**config.mk**
```make
export PLATFORM = ihp-sg13g2
export DESIGN_NAME = muldiv_unit
export DESIGN_NICKNAME = d
export VERILOG_FILES = /design/src/rtl/muldiv_pkg.sv /design/src/rtl/muldiv_unit.sv
export SDC_FILE = /design/constraint.sdc
export NUM_CORES = 1
export LEC_CHECK = 0
export ABC_AREA = 1
export BUFFER_PORTS_ARGS = -buffer_cell sg13g2_buf_1
export CELL_PAD_IN_SITES_DETAIL_PLACEMENT = 1
export CELL_PAD_IN_SITES_GLOBAL_PLACEMENT = 2
export CORE_MARGIN = 24
export CORE_UTILIZATION = 34
export CTS_BUF_LIST = sg13g2_buf_4 sg13g2_buf_8
export DETAILED_ROUTE_END_ITERATION = 8
export HOLD_SLACK_MARGIN = 0.15
export PLACE_DENSITY = 0.75
export SETUP_SLACK_MARGIN = 0.3
export SLEW_MARGIN = 20
export SYNTH_ARGS = -nofsm -noshare
export SYNTH_HDL_FRONTEND = slang
export SYNTH_SLANG_ARGS = --single-unit
```
**constraint.sdc**
```tcl
create_clock -name CLK -period 3 [get_ports CLK]
set_input_delay 0.15 -clock CLK [delete_from_list [all_inputs] [get_ports CLK]]
set_output_delay 0.15 -clock CLK [all_outputs]
set_load 0.02 [all_outputs]
```
**src/rtl/muldiv_pkg.sv**
```systemverilog
// muldiv_pkg: shared encodings, constants and decode helpers for the RV32M multiply/divide unit
package muldiv_pkg;
  localparam int XLEN = 32;
  localparam logic [4:0] STEP_COUNT = 5'd31;
  typedef enum logic [2:0] {
    F_MUL, F_MULH, F_MULHSU, F_MULHU, F_DIV, F_DIVU, F_REM, F_REMU
  } funct3_e;
  typedef enum logic [1:0] {S_IDLE, S_CALC, S_FIXUP, S_DONE} state_e;
  function automatic logic is_div(input logic [2:0] f);
    return f[2];
  endfunction
  function automatic logic op_a_signed(input logic [2:0] f);
    return f == F_MULH || f == F_MULHSU || f == F_DIV || f == F_REM;
  endfunction
  function automatic logic op_b_signed(input logic [2:0] f);
    return f == F_MULH || f == F_DIV || f == F_REM;
  endfunction
endpackage

```
**src/rtl/muldiv_unit.sv**
```systemverilog
// muldiv_unit: iterative RV32M multiply/divide, one shift-add or restoring-subtract step per cycle
import muldiv_pkg::*;
module muldiv_unit (
  input  logic            CLK,
  input  logic            RESET,
  input  logic            START,
  input  logic [2:0]      FUNCT3,
  input  logic [XLEN-1:0] OPERAND_A,
  input  logic [XLEN-1:0] OPERAND_B,
  input  logic [4:0]      RD_IN,
  input  logic            FLUSH,
  output logic            BUSY,
  output logic            DONE,
  output logic [XLEN-1:0] RESULT,
  output logic [4:0]      RD_OUT
);
  state_e state, state_n;
  logic [4:0] cnt, rd;
  logic [2:0] f3;
  logic [63:0] acc, acc_n, prod;
  logic [31:0] opnd, a_mag, b_mag, quo, rem, res;
  logic [32:0] add_a, add_b, sum;
  logic neg, a_neg, sa, sb, dz, dv, accept;
  assign sa = op_a_signed(FUNCT3) & OPERAND_A[31];
  assign sb = op_b_signed(FUNCT3) & OPERAND_B[31];
  assign a_mag = sa ? -OPERAND_A : OPERAND_A;
  assign b_mag = sb ? -OPERAND_B : OPERAND_B;
  assign dz = is_div(FUNCT3) && OPERAND_B == '0;
  assign accept = state == S_IDLE && START && !FLUSH;
  assign dv = is_div(f3);
  // one 33-bit adder serves both: add for multiply, subtract (invert + carry-in) for divide
  assign add_a = dv ? acc[63:31] : {1'b0, acc[63:32]};
  assign add_b = dv ? ~{1'b0, opnd} : {1'b0, opnd};
  assign sum = add_a + add_b + 33'(dv);
  always_comb begin
    acc_n = dv ? (sum[32] ? {acc[62:0], 1'b0} : {sum[31:0], acc[30:0], 1'b1})
               : (acc[0] ? {sum, acc[31:1]} : {1'b0, acc[63:1]});
    prod = neg ? -acc : acc;
    quo = neg ? -acc[31:0] : acc[31:0];
    rem = a_neg ? -acc[63:32] : acc[63:32];
    res = dv ? (f3[1] ? rem : quo) : (f3 == F_MUL ? prod[31:0] : prod[63:32]);
  end
  always_comb begin
    state_n = state;
    if (FLUSH)
      state_n = S_IDLE;
    else if (state == S_IDLE)
      state_n = START ? (dz ? S_FIXUP : S_CALC) : S_IDLE;
    else if (state == S_CALC)
      state_n = cnt == '0 ? S_FIXUP : S_CALC;
    else
      state_n = state == S_FIXUP ? S_DONE : S_IDLE;
  end
  always_ff @(posedge CLK)
    if (RESET) state <= S_IDLE;
    else state <= state_n;
  // divide-by-zero preloads quotient all-ones and remainder = dividend, with quotient negation suppressed
  always_ff @(posedge CLK) begin
    if (RESET) begin
      cnt <= '0;
      rd <= '0;
      f3 <= '0;
      acc <= '0;
      opnd <= '0;
      neg <= 1'b0;
      a_neg <= 1'b0;
      RESULT <= '0;
      RD_OUT <= '0;
    end else begin
      if (accept) begin
        cnt <= STEP_COUNT;
        rd <= RD_IN;
        f3 <= FUNCT3;
        opnd <= b_mag;
        acc <= dz ? {a_mag, 32'hFFFF_FFFF} : {32'b0, a_mag};
        neg <= (sa ^ sb) & ~dz;
        a_neg <= sa;
      end
      if (state == S_CALC) begin
        acc <= acc_n;
        cnt <= cnt - 5'd1;
      end
      if (state == S_FIXUP && !FLUSH) begin
        RESULT <= res;
        RD_OUT <= rd;
      end
    end
  end
  assign BUSY = state != S_IDLE;
  assign DONE = state == S_DONE;
endmodule

```
After elaboration in Yosys (flattened, before gate mapping)
Cells that the tools add are included.
Widths: inputs -> output; s select.
{ "classes": {"add_sub_neg": 8, "eq_ne": 7, "n_mux": 24, "bitwise_logic": 6, "n_reduce_logical": 17} }
{ "op_table": {"columns": ["op", "count"], "rows": [
  ["$mux 64", 7],
  ["$mux 32", 7],
  ["$neg 32->32", 4],
  ["$mux 33", 2],
  ["$neg 64->64", 1],
  ["$add 33x1->33", 1],
  ["$add 33x33->33", 1],
  ["$not 32->33", 1],
  ["$logic_not 32->1", 1],
  ["$mux 2", 6],
  ["$mux 5", 2],
  ["$eq 3x3->1 const B", 2],
  ["$logic_not 5->1", 1],
  ["$logic_or 1x1->1", 5],
  ["$sub 5x1->5 const B", 1],
  ["$eq 2x2->1 const B", 2],
  ["$logic_and 1x1->1", 4],
  ["$reduce_bool 2->1", 2],
  ["$and 1x1->1", 3],
  ["$eq 3x1->1 const B", 1],
  ["$eq 3x2->1 const B", 1],
  ["$logic_not 3->1", 1],
  ["$eq 2x1->1 const B", 1],
  ["$logic_not 2->1", 1],
  ["4 further kinds", 4]
]} }
{ "word_totals": {"reg_bits": 150, "input_bits": 76, "elab_cells": 72} }

Logic depth before layout (Yosys ltp)
Gate-level depths: netlist of the first run.
{ "logic_depth": {"depth_word": 9, "mapped_depth": 44, "mapped_depth_nobuf": 41} }

Worst setup path before layout of the first run
No wires, ideal clock.
{ "synth_timing": {"path_kind": "reg-to-reg", "start": "register acc[1]", "end": "register RESULT[15]", "setup_ns": 0.126, "arrival_ns": 2.918, "setup_slack_ns": -0.044, "stages_incl_launch_ff": 32, "path_buffers": 3, "synth_period_minus_slack_ns": 3.044, "path_cell_list": "dfrbpq_1 buf_8 nor2_2 nand3_1 nand2b_2 nor3_2 nand3_1 nor2_2 nand4_1 nor3_2 nand4_1 nor2_2 nand2_2 nor2_2 nand2_2 nor2_2 nand3_1 nand2b_2 nor2_2 nand3_1 nand2b_2 nor2_2 nand2_2 buf_8 nor2_2 nand2_2 o21ai_1 buf_4 xnor2_1 o21ai_1 nand3b_1 a21oi_1"} }
{ "synth_between": {"elab_chain_len": 4, "elab_cells_between_ends": 7} }
{ "synth_rtl": {"columns": ["element", "line", "rtl"], "rows": [
  ["start: declaration", "muldiv_unit.sv:20", "logic [63:0] acc, acc_n, prod;"],
  ["start signal: assignment", "muldiv_unit.sv:75", "acc <= dz ? {a_mag, 32'hFFFF_FFFF} : {32'b0, a_mag};"],
  ["start signal: assignment", "muldiv_unit.sv:80", "acc <= acc_n;"],
  ["$neg 64->64 or $neg 32->32 (tied branches)", "muldiv_unit.sv:38, muldiv_unit.sv:39", null],
  ["$mux 64 or $mux 32 (tied branches)", "muldiv_unit.sv:38, muldiv_unit.sv:39", null],
  ["$mux 32", "muldiv_unit.sv:41", "res = dv ? (f3[1] ? rem : quo) : (f3 == F_MUL ? prod[31:0] : prod[63:32]);"],
  ["$mux 32 *", "muldiv_unit.sv:41", null],
  ["end signal: assignment", "muldiv_unit.sv:84", "RESULT <= res;"],
  ["end: declaration", "muldiv_unit.sv:14", "output logic [XLEN-1:0] RESULT,"]
]} }
Mark *: on every way between the ends. The rest lies on a longest branch, timed or not.
A chain may end at the register's enable or synchronous reset.

Final worst setup path of the first run
{ "layout_timing": {"start": "register acc[1]", "end": "register RESULT[18]"} }
Same word-level chain as after synthesis.

==> metrics.txt, run 1 <==
Area Growth Syn to Fin 38.1%; Logic pwr share approximately 30%; Inst Count DP between 2,000 and 3,000; max incr delay on CP about 0.19 ns; violated checks fanout limit, setup timing; average wire per standard cell 27.7 um; Synth area leaders dfrbpq_1, a21oi_1, o21ai_1, nand2_1, nor2_1; Num Clock Sinks 150; Clock Tree Buf Depth 3; sequential fraction of the synthesis area slightly below 30%; Iteration-0 DRC Markers 1,029; slowest CP cell nand4_1; Sw Ratio approximately 30%; share of post-route cells with drive strength above 1 about an eighth; top_reg_cell synth dfrbpq_1; largest family of logic cells by synthesized area simple AND/OR/NAND/NOR gates; Pwr per Cell Area roughly 200 mW/mm2; antenna viol nets, final 0; DRT Wirelength between 80 and 90 mm; RSZ-0062 raised after global routing true; status finished with violations; Mapped Area 0.0254 mm2; clock skew ~0.011 ns; post-synthesis compound-gate area fraction 25.8%; global routing usage on Metal4 less than 1%; DRC viols 0; TritonCTS Buffers 49; post-synth cell types 34; Placer Congestion slightly below 0.5; Starting Density a little over a third; Synthesis Warnings 1; Port Buffers between 100 and 150; crit path DAT roughly 4 ns; Nets ~3,200; crit end category flop; total gr overflow 0; final setup violation count 97; die area ~0.10 mm2; TritonCTS clock tree done; average size of a mapped cell 11.4 um2; P_sw between 2000 and 2500 uW; IO Pins 115; Clk pwr share roughly 28%; sequential share of power around 43%; commonest cells in the netlist a21oi_1, nand2_1, o21ai_1, nor2_1, inv_1; Simple-Gate Fraction of Synth Area 27.7%; Startpoint Class flop; grt peak-use layer Metal2; clock root buffer buf_8; antenna cells 0; CP most frequent cell buf_1; pins over their fanout limit 1; Slew HR 76.0%; Max FO, Critical Path 2; gr usage total 10.9%; global-route wire length before repair about 130 mm; register bit total from synthesis 150; max capacitance violation total 0; H-tree Lvls 5; Pre-Repair DR Iteration Count 5; worst setup margin -0.804 ns; worst skew pair latency between 0.3 and 0.4 ns; Post-Syn Instances around 2,200; cell area after placement roughly 0.03 mm2; Vias 18,000; largest net degree at the start of global routing 17; GRT Metal2 Usage 27.7%; Worst EP required 3.20 ns; number of global-route vias before repair ~18,000; worst hold path type in -> reg; Clock Pin Slew Worst Setup and Hold Paths 0.03 ns; Avg Vias per Cell around 5.7; xor/xnor share of the synthesized area under 10%; HPWL after DPL 67.4 mm; Die Wd 321 um; mux cell area share after synthesis 0%; Die Y between 300 and 400 um; post-layout min period 3.80 ns; Pint 4880 uW; Final Cell Area about 0.035 mm2; Final Hold Vio Count 0; count leader, synth a21oi_1; Pins Over Slew Limit 0; Well Taps 0; Lkg Pwr between 2 and 2.5 uW; initial antenna violation count 0; Tightest Pin Transition 0.603 ns; fin cells 3,169; CP Class reg -> reg; leading area contributor after synthesis dfrbpq_1; setup TNS -31.70 ns; share of the synthesized area in the top cell type 28.9%; maximum clock rate 0.263 GHz; Core Area roughly 0.073 mm2; Tcrit/Tclk final 127%; maximum vdd drop a little over 4 mV; row cnt 71; routing usage on Metal3 ~16%
-- metrics by stage --
step	setup WS, ns	util, %	total power [uW]	hold WS (ns)
global placement	-0.325	40.6	4640	0.279
floorplan	-0.0445	-	4040	0.249
finish	-0.804	47.9	6940	0.195
detailed placement	-0.437	40.6	4690	0.286
CTS	-0.325	46.2	6780	0.174
global route	-1.03	47.9	7300	0.192
-- cells in the final DEF, fill, tap and decap left out, types with 9 or more instances in the layout --
cell and n:
xor2_1 41, inv_2 11, buf_2 56, buf_1 765, nand2b_1 41, buf_16 9
nand2b_2 13, nand2_1 221, inv_1 200, buf_8 83, o21ai_1 282, tiehi 150
nor2_2 33, a21oi_2 55, xnor2_1 79, nand2_2 105, nor3_2 12, nor3_1 69
a21oi_1 321, a221oi_1 29, dlygate4sd3_1 45, a22oi_1 9, nand3_1 83, nor2_1 233
dfrbpq_1 148
-- worst paths after layout --
kind,start,end,slack (ns),cells after the start
hold reg to reg,rd[0],RD_OUT[0],0.29,2
setup reg to reg,acc[1],RESULT[18],-0.80,42
hold / removal,START,state[1],0.19,4
setup / recovery,acc[1],RESULT[18],-0.80,42
-- registers in the layout, summed over array words and instances, names as in the netlist --
name	flops
acc	64
RESULT	32
opnd	32
RD_OUT	5
cnt	5
rd	5
f3	3
state	2
a_neg	1
neg	1
-- critical path, delay by kind of cell, from the launching register on --
kind                   cells  cell delay (ns)
and+or+nand+nor           12             1.31
AOI/OAI and AO/OA          2             0.16
DFF                        1             0.18
buffers and inverters     28             2.00
-- kinds of logic (layout without fill, tap and decap cells) --
logic type | after synthesis | after routing
AOI/OAI and AO/OA | 700 | 700
xor gates and xnor gates | 120 | 120
buffers and inverters | 397 | 1186
DFF | 150 | 150
other | 1 | 150
and+or+nand+nor | 863 | 863
-- repair_timing --
item                                    4_1_cts  5_1_grt
resized for setup                           103      141
pin swaps                                    53       77
setup buffers                               221       59
hold buffers                                 45        0
hold endpoints to repair                     43        0
cloned                                        0        0
endpoints found under the setup margin      100      104
-- per-layer routing --
metal	wire, um	vias to the layer above
Metal5	52	-
Metal4	4490	4
Metal2	47200	8320
Metal3	35900	512
Metal1	-	9208
-- power by group through the flow --
stage	clock [uW]	sequential, uW	combinational [uW]
floorplan	0	2920	1120
global placement	0	2970	1670
detailed placement	0	2970	1720
CTS	1950	2950	1880
global route	2060	2960	2280
finish	1930	2950	2060
-- area by class of cell --
type	count	area, um2
Fill cell	5739	38200
Tie cell	150	1090
Sequential cell	150	7350
Clock inverter	10	54.4
Multi-Input combinational cell	1683	16100
Clock buffer	49	1160
Inverter	210	1240
Timing Repair Buffer	917	8120
Power figures use the tool's default switching activity.
==> inputs of run 2 (changes only) <==
--- a/config.mk
+++ b/config.mk
@@ -12,11 +12,13 @@
 export CORE_MARGIN = 24
 export CORE_UTILIZATION = 34
 export CTS_BUF_LIST = sg13g2_buf_4 sg13g2_buf_8
+export CTS_CLUSTER_SIZE = 8
 export DETAILED_ROUTE_END_ITERATION = 8
 export HOLD_SLACK_MARGIN = 0.15
-export PLACE_DENSITY = 0.75
+export PLACE_DENSITY = 0.89
 export SETUP_SLACK_MARGIN = 0.3
 export SLEW_MARGIN = 20
 export SYNTH_ARGS = -nofsm -noshare
 export SYNTH_HDL_FRONTEND = slang
 export SYNTH_SLANG_ARGS = --single-unit
+export TNS_END_PERCENT = 5
==> run 2 against run 1 <==
Against the previous run:
- the flow still finishes with violations (fanout limit, setup timing)
- hold slack worse by 0.0014 ns
- combinational power down 9%
- clock power about the same
- critical endpoint is now opnd[12]
- largest cell class unchanged
- largest power group unchanged
- highest routed layer unchanged
==> metrics.txt, run 2 (same netlist as run 1, synthesis figures left out) <==
status finished with violations; violated checks fanout limit, setup timing; hold path endpoint opnd[2]; Largest Register acc; Tcrit/Tclk final 146% (+20 points); Largest register FFs 64 (unchanged); setup TNS -57.42 ns (-25.73 ns); r2r setup slk -0.65 ns (+0.15 ns); fin cells 3,149 (-0.63%); Num Clock Sinks 150 (unchanged); Starting Density 34.7% (unchanged); most frequent cells in the layout buf_1, a21oi_1, o21ai_1; antenna viol nets, final 0 (unchanged); multi-input combinational cell area 0.0158 mm2 (-1.8%); CP most frequent cell buf_1; Avg Vias per Cell 5.87 (+3.0%); Worst EP required 3.18 ns (-0.02 ns); Core Area 0.0733 mm2 (unchanged); Final Hold Vio Count 0 (unchanged); post-layout min period 4.39 ns (+0.589 ns); Worst Hold Depth 5 (+1); Clock Pin Slew Worst Setup and Hold Paths 0.03 ns (about the same); routing usage on Metal3 16.7% (+0.58 points); slowest CP cell nand2b_2; clock skew 0.00921 ns (-0.00165 ns); total gr overflow 0 (unchanged); Tightest Pin Transition 0.520 ns (-0.0825 ns); FILL cells 5,770 (+0.54%); global routing usage on Metal4 0.786% (-0.033 points); Lkg Pwr 2.24 uW (+0.80%); H-tree Lvls 5 (unchanged); pins over their fanout limit 1 (unchanged); RSZ-0062 raised after global routing true; worst hold path type in -> reg; Final Cell Area 0.0344 mm2 (-2.1%); share of post-route cells with drive strength above 1 10.5% (-2.1 points); top flop regs acc (64), RESULT (32), opnd (32); GRT Metal2 Usage 26.0% (-1.8 points); initial antenna violation count 0 (unchanged); row cnt 71 (unchanged); max capacitance violation total 0 (unchanged); sequential share of power 43.7% (+1.2 points); IO Pins 115 (unchanged); Startpoint Class input pin; Reg-to-Reg Start f3[2]; FF-to-FF End acc[33]; Pint 4780 uW (-2.0%); DR WL Metal3 37.5 mm (+4.4%); number of global-route vias before repair 18,600 (+1.9%); CP Class in -> reg; maximum vdd drop 4.77 mV (+18%); Metal4 routed WL 5.61 mm (+25%); final setup violation count 110 (+13%); Area Growth Syn to Fin 35.1%; Die Y 321 um (unchanged); Port Buffers 114 (unchanged); Clock Tree Buf Depth 3 (unchanged); Max FO, Critical Path 2 (unchanged); Pwr Total 6760 uW (-2.5%); Pwr per Cell Area 197 mW/mm2 (-0.43%); P_sw 1980 uW (-3.8%); Placer Congestion 0.495 (+0.98%); global-route wire length before repair 129 mm (-1.0%); max incr delay on CP 0.14 ns (-0.05 ns); gr usage total 10.6% (-0.24 points); TritonCTS clock tree done; crit path DAT 4.57 ns (+0.57 ns); grt peak-use layer Metal2; Sw Ratio 29.3% (-0.37 points); WL Metal2 45.5 mm (-3.8%); clock root buffer buf_8; DRT Wirelength 88.6 mm (+1.0%); HPWL after DPL 63.5 mm (-5.8%); Pins Over Slew Limit 0 (unchanged); fin util 46.9% (-1.0 points); average wire per standard cell 28.1 um (+1.6%); DRC viols 0 (unchanged); crit end category flop; Nets 3,217 (-0.62%); Inst Count DP 2,755 (-1.1%); Iteration-0 DRC Markers 1,137 (+10%); Reg area 0.00735 mm2 (unchanged); die area 0.103 mm2 (unchanged); cell area after placement 0.0293 mm2 (-1.8%); Pre-Repair DR Iteration Count 5 (unchanged); worst r2r path cells 48 (+14%); worst skew pair latency 0.32 ns (about the same); Die Wd 321 um (unchanged); Slew HR 79.2% (+3.3 points); antenna cells 0 (unchanged); TritonCTS Buffers 49 (unchanged); maximum clock rate 0.228 GHz (-13%); Vias 18,500 (+2.4%); commonest non-fill, non-tap cell in the layout buf_1; Worst Hold Launch OPERAND_B[1]; Logic pwr share 27.8% (-1.8 points); Clk pwr share 28.6% (+0.8 points); largest net degree at the start of global routing 17 (unchanged); worst setup margin -1.39 ns (-0.589 ns); Well Taps 0 (unchanged)
-- run 2: worst max-delay path by stage --
stage | to | cells after the start | slack, ns | start
after global routing | opnd[12] | 51 | -1.49 | OPERAND_B[2]
after global placement | acc[17] | 34 | -0.38 | OPERAND_B[1]
after floorplan | RESULT[15] | 31 | -0.04 | acc[1]
after detailed placement | acc[16] | 34 | -0.56 | OPERAND_B[1]
after CTS | RESULT[19] | 31 | -0.28 | acc[0]
final | opnd[12] | 51 | -1.39 | OPERAND_B[1]
-- run 2: final cells by class --
type	instances	area share (%)
Tie cell	150	3.17
Multi-Input combinational cell	1683	46.0
Clock inverter	10	0.158
Timing Repair Buffer	897	22.4
Clock buffer	49	3.36
Sequential cell	150	21.4
Inverter	210	3.45
-- run 2: repair_timing --
| item | CTS | global route |
|---|---|---|
| setup endpoints to repair | 101 | 110 |
| hold endpoints to repair | 45 | 0 |
| hold buffers | 42 | 0 |
| pin swaps | 52 | 35 |
| setup buffers | 236 | 57 |
| resized for setup | 113 | 112 |
| cloned | 0 | 0 |
-- run 2: power groups by stage --
stage | clock, uW | sequential, uW | combinational, uW
after floorplan | 0 | 2920 | 1100
after global placement | 0 | 2970 | 1560
after detailed placement | 0 | 2970 | 1620
after CTS | 1940 | 2950 | 1770
after global routing | 2050 | 2970 | 2070
final | 1930 | 2950 | 1880
-- run 2: through the flow --
step | hold WS (ns) | setup slack [ns]
floorplan | 0.262 | -0.0445
global placement | 0.275 | -0.379
detailed placement | 0.286 | -0.562
CTS | 0.156 | -0.281
global route | 0.185 | -1.49
finish | 0.193 | -1.39
-- run 2: critical path: cells and delay by family --
| kind | cells | cell delay [ns] |
|---|---|---|
| AO/OA/AOI/OAI | 1 | 0.11 |
| XOR/XNOR | 1 | 0.13 |
| AND/OR/NAND/NOR | 10 | 0.99 |
| buffers and inverters | 39 | 3.17 |
-- run 2: layer usage --
metal	vias up	part of all wire [%]
Metal5	-	0.025
Metal4	8	6.3
Metal3	636	42
Metal2	8664	51
Metal1	9164	-
==> inputs of run 3 (changes only) <==
--- a/config.mk
+++ b/config.mk
@@ -5,17 +5,17 @@
 export SDC_FILE = /design/constraint.sdc
 export NUM_CORES = 1
 export LEC_CHECK = 0
-export ABC_AREA = 1
 export BUFFER_PORTS_ARGS = -buffer_cell sg13g2_buf_1
+export CAP_MARGIN = 25
 export CELL_PAD_IN_SITES_DETAIL_PLACEMENT = 1
 export CELL_PAD_IN_SITES_GLOBAL_PLACEMENT = 2
 export CORE_MARGIN = 24
-export CORE_UTILIZATION = 34
+export CORE_UTILIZATION = 36
 export CTS_BUF_LIST = sg13g2_buf_4 sg13g2_buf_8
 export CTS_CLUSTER_SIZE = 8
 export DETAILED_ROUTE_END_ITERATION = 8
 export HOLD_SLACK_MARGIN = 0.15
-export PLACE_DENSITY = 0.89
+export PLACE_DENSITY = 0.9
 export SETUP_SLACK_MARGIN = 0.3
 export SLEW_MARGIN = 20
 export SYNTH_ARGS = -nofsm -noshare
==> run 3 against run 2 <==
Against the previous run:
- the flow finishes with violations (fanout limit)
- die area grew 8.7%
- power fell by 6.5%
- critical path depth down 36
- synthesized area is 17% higher
- largest cell class unchanged
- critical path type is now reg -> reg
- cell count is 13% lower
- core utilization decreased by 6.9 points
- critical endpoint is now acc[42]
- register-to-register slack gained 1.0 ns
- sequential power about the same
- wire length is 0.59% higher
- via count is 2.5% lower
- synthesized cell count increased by 8.6%
- sequential share of layout area up 1.2 points
==> metrics.txt, run 3 <==
Placer Congestion 0.538 (+8.7%); leading area contributor after synthesis dfrbpq_1; CP most frequent cell buf_2; violated checks fanout limit; crit end category flop; max incr delay on CP 0.23 ns (+0.09 ns); Num Clock Sinks 150 (unchanged); multi-input combinational cell area 0.0189 mm2 (+19%); number of global-route vias before repair 18,100 (-2.6%); worst hold path type in -> reg; Slew HR 77.7% (-1.5 points); commonest cells in the netlist nor2_1, o21ai_1, nand2_1, buf_1, a21oi_1; worst setup margin 0.378 ns (+1.77 ns); average wire per standard cell 32.6 um (+16%); GRT Metal2 Usage 26.2% (+0.25 points); Post-Syn Instances 2,422 (+8.6%); maximum clock rate 0.381 GHz (+68%); slowest CP cell dfrbpq_2; Well Taps 0 (unchanged); gr usage total 10.3% (-0.32 points); post-placement worst setup slack 0.0223 ns (+0.584 ns); worst skew pair latency 0.33 ns (about the same); largest net degree at the start of global routing 17 (unchanged); Startpoint Class flop; HPWL after DPL 73.4 mm (+16%); Worst EP required 3.18 ns (about the same); most frequent cells in the layout buf_1, nor2_1, o21ai_1; FILL cells 6,208 (+7.6%); DRC viols 0 (unchanged); Die Y 335 um (+4.2%); sequential fraction of the synthesis area 24.8% (-4.1 points); Largest Register acc; Core Area 0.0814 mm2 (+11%); clock root buffer buf_8; Port Buffers 114 (unchanged); status finished with violations; Area Growth Syn to Fin 9.57%; Clock Pin Slew Worst Setup and Hold Paths 0.03 ns (about the same); average size of a mapped cell 12.2 um2 (+7.5%); pins over their fanout limit 1 (unchanged); total gr overflow 0 (unchanged); post-layout min period 2.62 ns (-1.77 ns); register bit total from synthesis 150 (unchanged); Pins Over Slew Limit 0 (unchanged); Tightest Pin Transition 0.558 ns (+0.0376 ns); Avg Vias per Cell 6.59 (+12%); DRT Wirelength 89.1 mm (+0.59%); Lkg Pwr 2.90 uW (+30%); Die Wd 335 um (+4.2%); top_reg_cell synth dfrbpq_1; maximum vdd drop 9.73 mV (+100%); row cnt 75 (+5.6%); Reg area 0.00735 mm2 (about the same); antenna viol nets, final 0 (unchanged); CP cell instances buf_2 -> buf_2 -> nand2b_1 -> a21o_1 -> a221oi_1 -> nand3_1 -> a221oi_1 -> o21ai_1 -> buf_2 -> a21o_1 -> and3_2 -> buf_2 -> mux2_1 -> nand2_1 -> a221oi_1; commonest non-fill, non-tap cell in the layout buf_1; die area 0.112 mm2 (+8.7%); Tcrit/Tclk final 87.4% (-59 points); Final Hold Vio Count 0 (unchanged); grt peak-use layer Metal2; max capacitance violation total 0 (unchanged); global routing usage on Metal4 0.981% (+0.20 points); Pwr per Cell Area 195 mW/mm2 (-1.1%); initial antenna violation count 0 (unchanged); Mapped Area 0.0297 mm2 (+17%); global-route wire length before repair 134 mm (+3.6%); crit path DAT 2.80 ns (-1.77 ns); Nets 2,803 (-13%); Synthesis Warnings 1 (unchanged); worst hold slack 0.155 ns (-0.0382 ns); Starting Density 36.5% (+1.8 points); Max FO, Critical Path 8 (+6); Synth area leaders dfrbpq_1, xnor2_1, o21ai_1, nor2_1, nand2_1; Pre-Repair DR Iteration Count 5 (unchanged); top flop regs acc (64), RESULT (32), opnd (32); share of post-route cells with drive strength above 1 3.66% (-6.8 points); RSZ-0062 raised after global routing true; antenna cells 0 (unchanged); share of the synthesized area in the top cell type 24.8% (-4.1 points); count leader, synth nor2_1; final setup violation count 0 (-100%); IO Pins 115 (unchanged); clock skew 0.0140 ns (+0.00477 ns); cell area after placement 0.0306 mm2 (+4.5%); Clock Tree Buf Depth 3 (unchanged); routing usage on Metal3 15.2% (-1.5 points); setup TNS 0 ns (+57.42 ns); H-tree Lvls 5 (unchanged); Vias 18,000 (-2.5%); Iteration-0 DRC Markers 1,397 (+23%); TritonCTS Buffers 49 (unchanged); TritonCTS clock tree done; post-synth cell types 38 (+12%); Final Cell Area 0.0325 mm2 (-5.4%); CP Class reg -> reg; Largest register FFs 64 (unchanged)
-- run 3: final cells by class --
class	count	share of cell area, %
clock inverter	10	0.167
clock buffer	49	3.56
tie	150	3.35
inverter	93	1.57
timing repair buffer	429	10.7
sequential	150	22.6
multi-input combinational	1854	58.1
-- run 3: final timing paths --
path / cells after the start / slack, ns / endpoint / startpoint
hold / removal: 4 / 0.16 / opnd[20] / OPERAND_B[20]
setup / recovery: 15 / 0.38 / acc[42] / f3[2]
setup reg to reg: 15 / 0.38 / acc[42] / f3[2]
hold reg to reg: 2 / 0.28 / RESULT[5] / RESULT[5]
-- run 3: through the flow --
step | instances | total power, uW | utilization (%)
final | 2735 | 6320 | 39.9
after detailed placement | 2624 | 4360 | 37.6
after global routing | 2735 | 6600 | 39.9
after floorplan | 2571 | 4000 | -
after CTS | 2721 | 6320 | 39.8
after global placement | 2624 | 4310 | 37.6
-- run 3: critical path, delay by kind of cell (launching register included) --
family | cells | cell delay [ns]
multiplexers | 1 | 0.16
AO/OA/AOI/OAI | 6 | 1.05
flip-flops | 1 | 0.23
buffers and inverters | 4 | 0.54
AND/OR/NAND/NOR | 4 | 0.50
-- run 3: cells by family (layout without fill, tap and decap cells) --
kind of cell | Yosys count | count (layout) | share of synthesized area [%]
simple gates | 977 | 977 | 28.7
compound gates | 608 | 608 | 21.2
buf+inv | 417 | 581 | 11.6
xor+xnor | 225 | 225 | 11.0
flops | 150 | 150 | 24.8
mux | 44 | 44 | 2.69
other cells | 1 | 150 | 0.0245
-- run 3: what timing repair did --
| item | in CTS | in global routing |
|---|---|---|
| setup endpoints to repair | 28 | 72 |
| hold endpoints to repair | 32 | 0 |
| setup buffers | 7 | 14 |
| gates resized for setup | 3 | 7 |
| hold buffers | 31 | 0 |
| pin swaps | 3 | 13 |
-- run 3: routing by layer --
metal	up-vias	wire, um	share of wire [%]
Metal1	8783	-	-
Metal2	8501	46300	52
Metal3	733	36800	41
Metal4	2	6020	6.8
Metal5	-	11	0.012
-- run 3: report_power, final --
part	total, uW	internal, uW	switching [uW]
Combinational	1430	549	878
Sequential	2970	2850	125
Clock	1920	1210	716
Total	6320	4600	1720
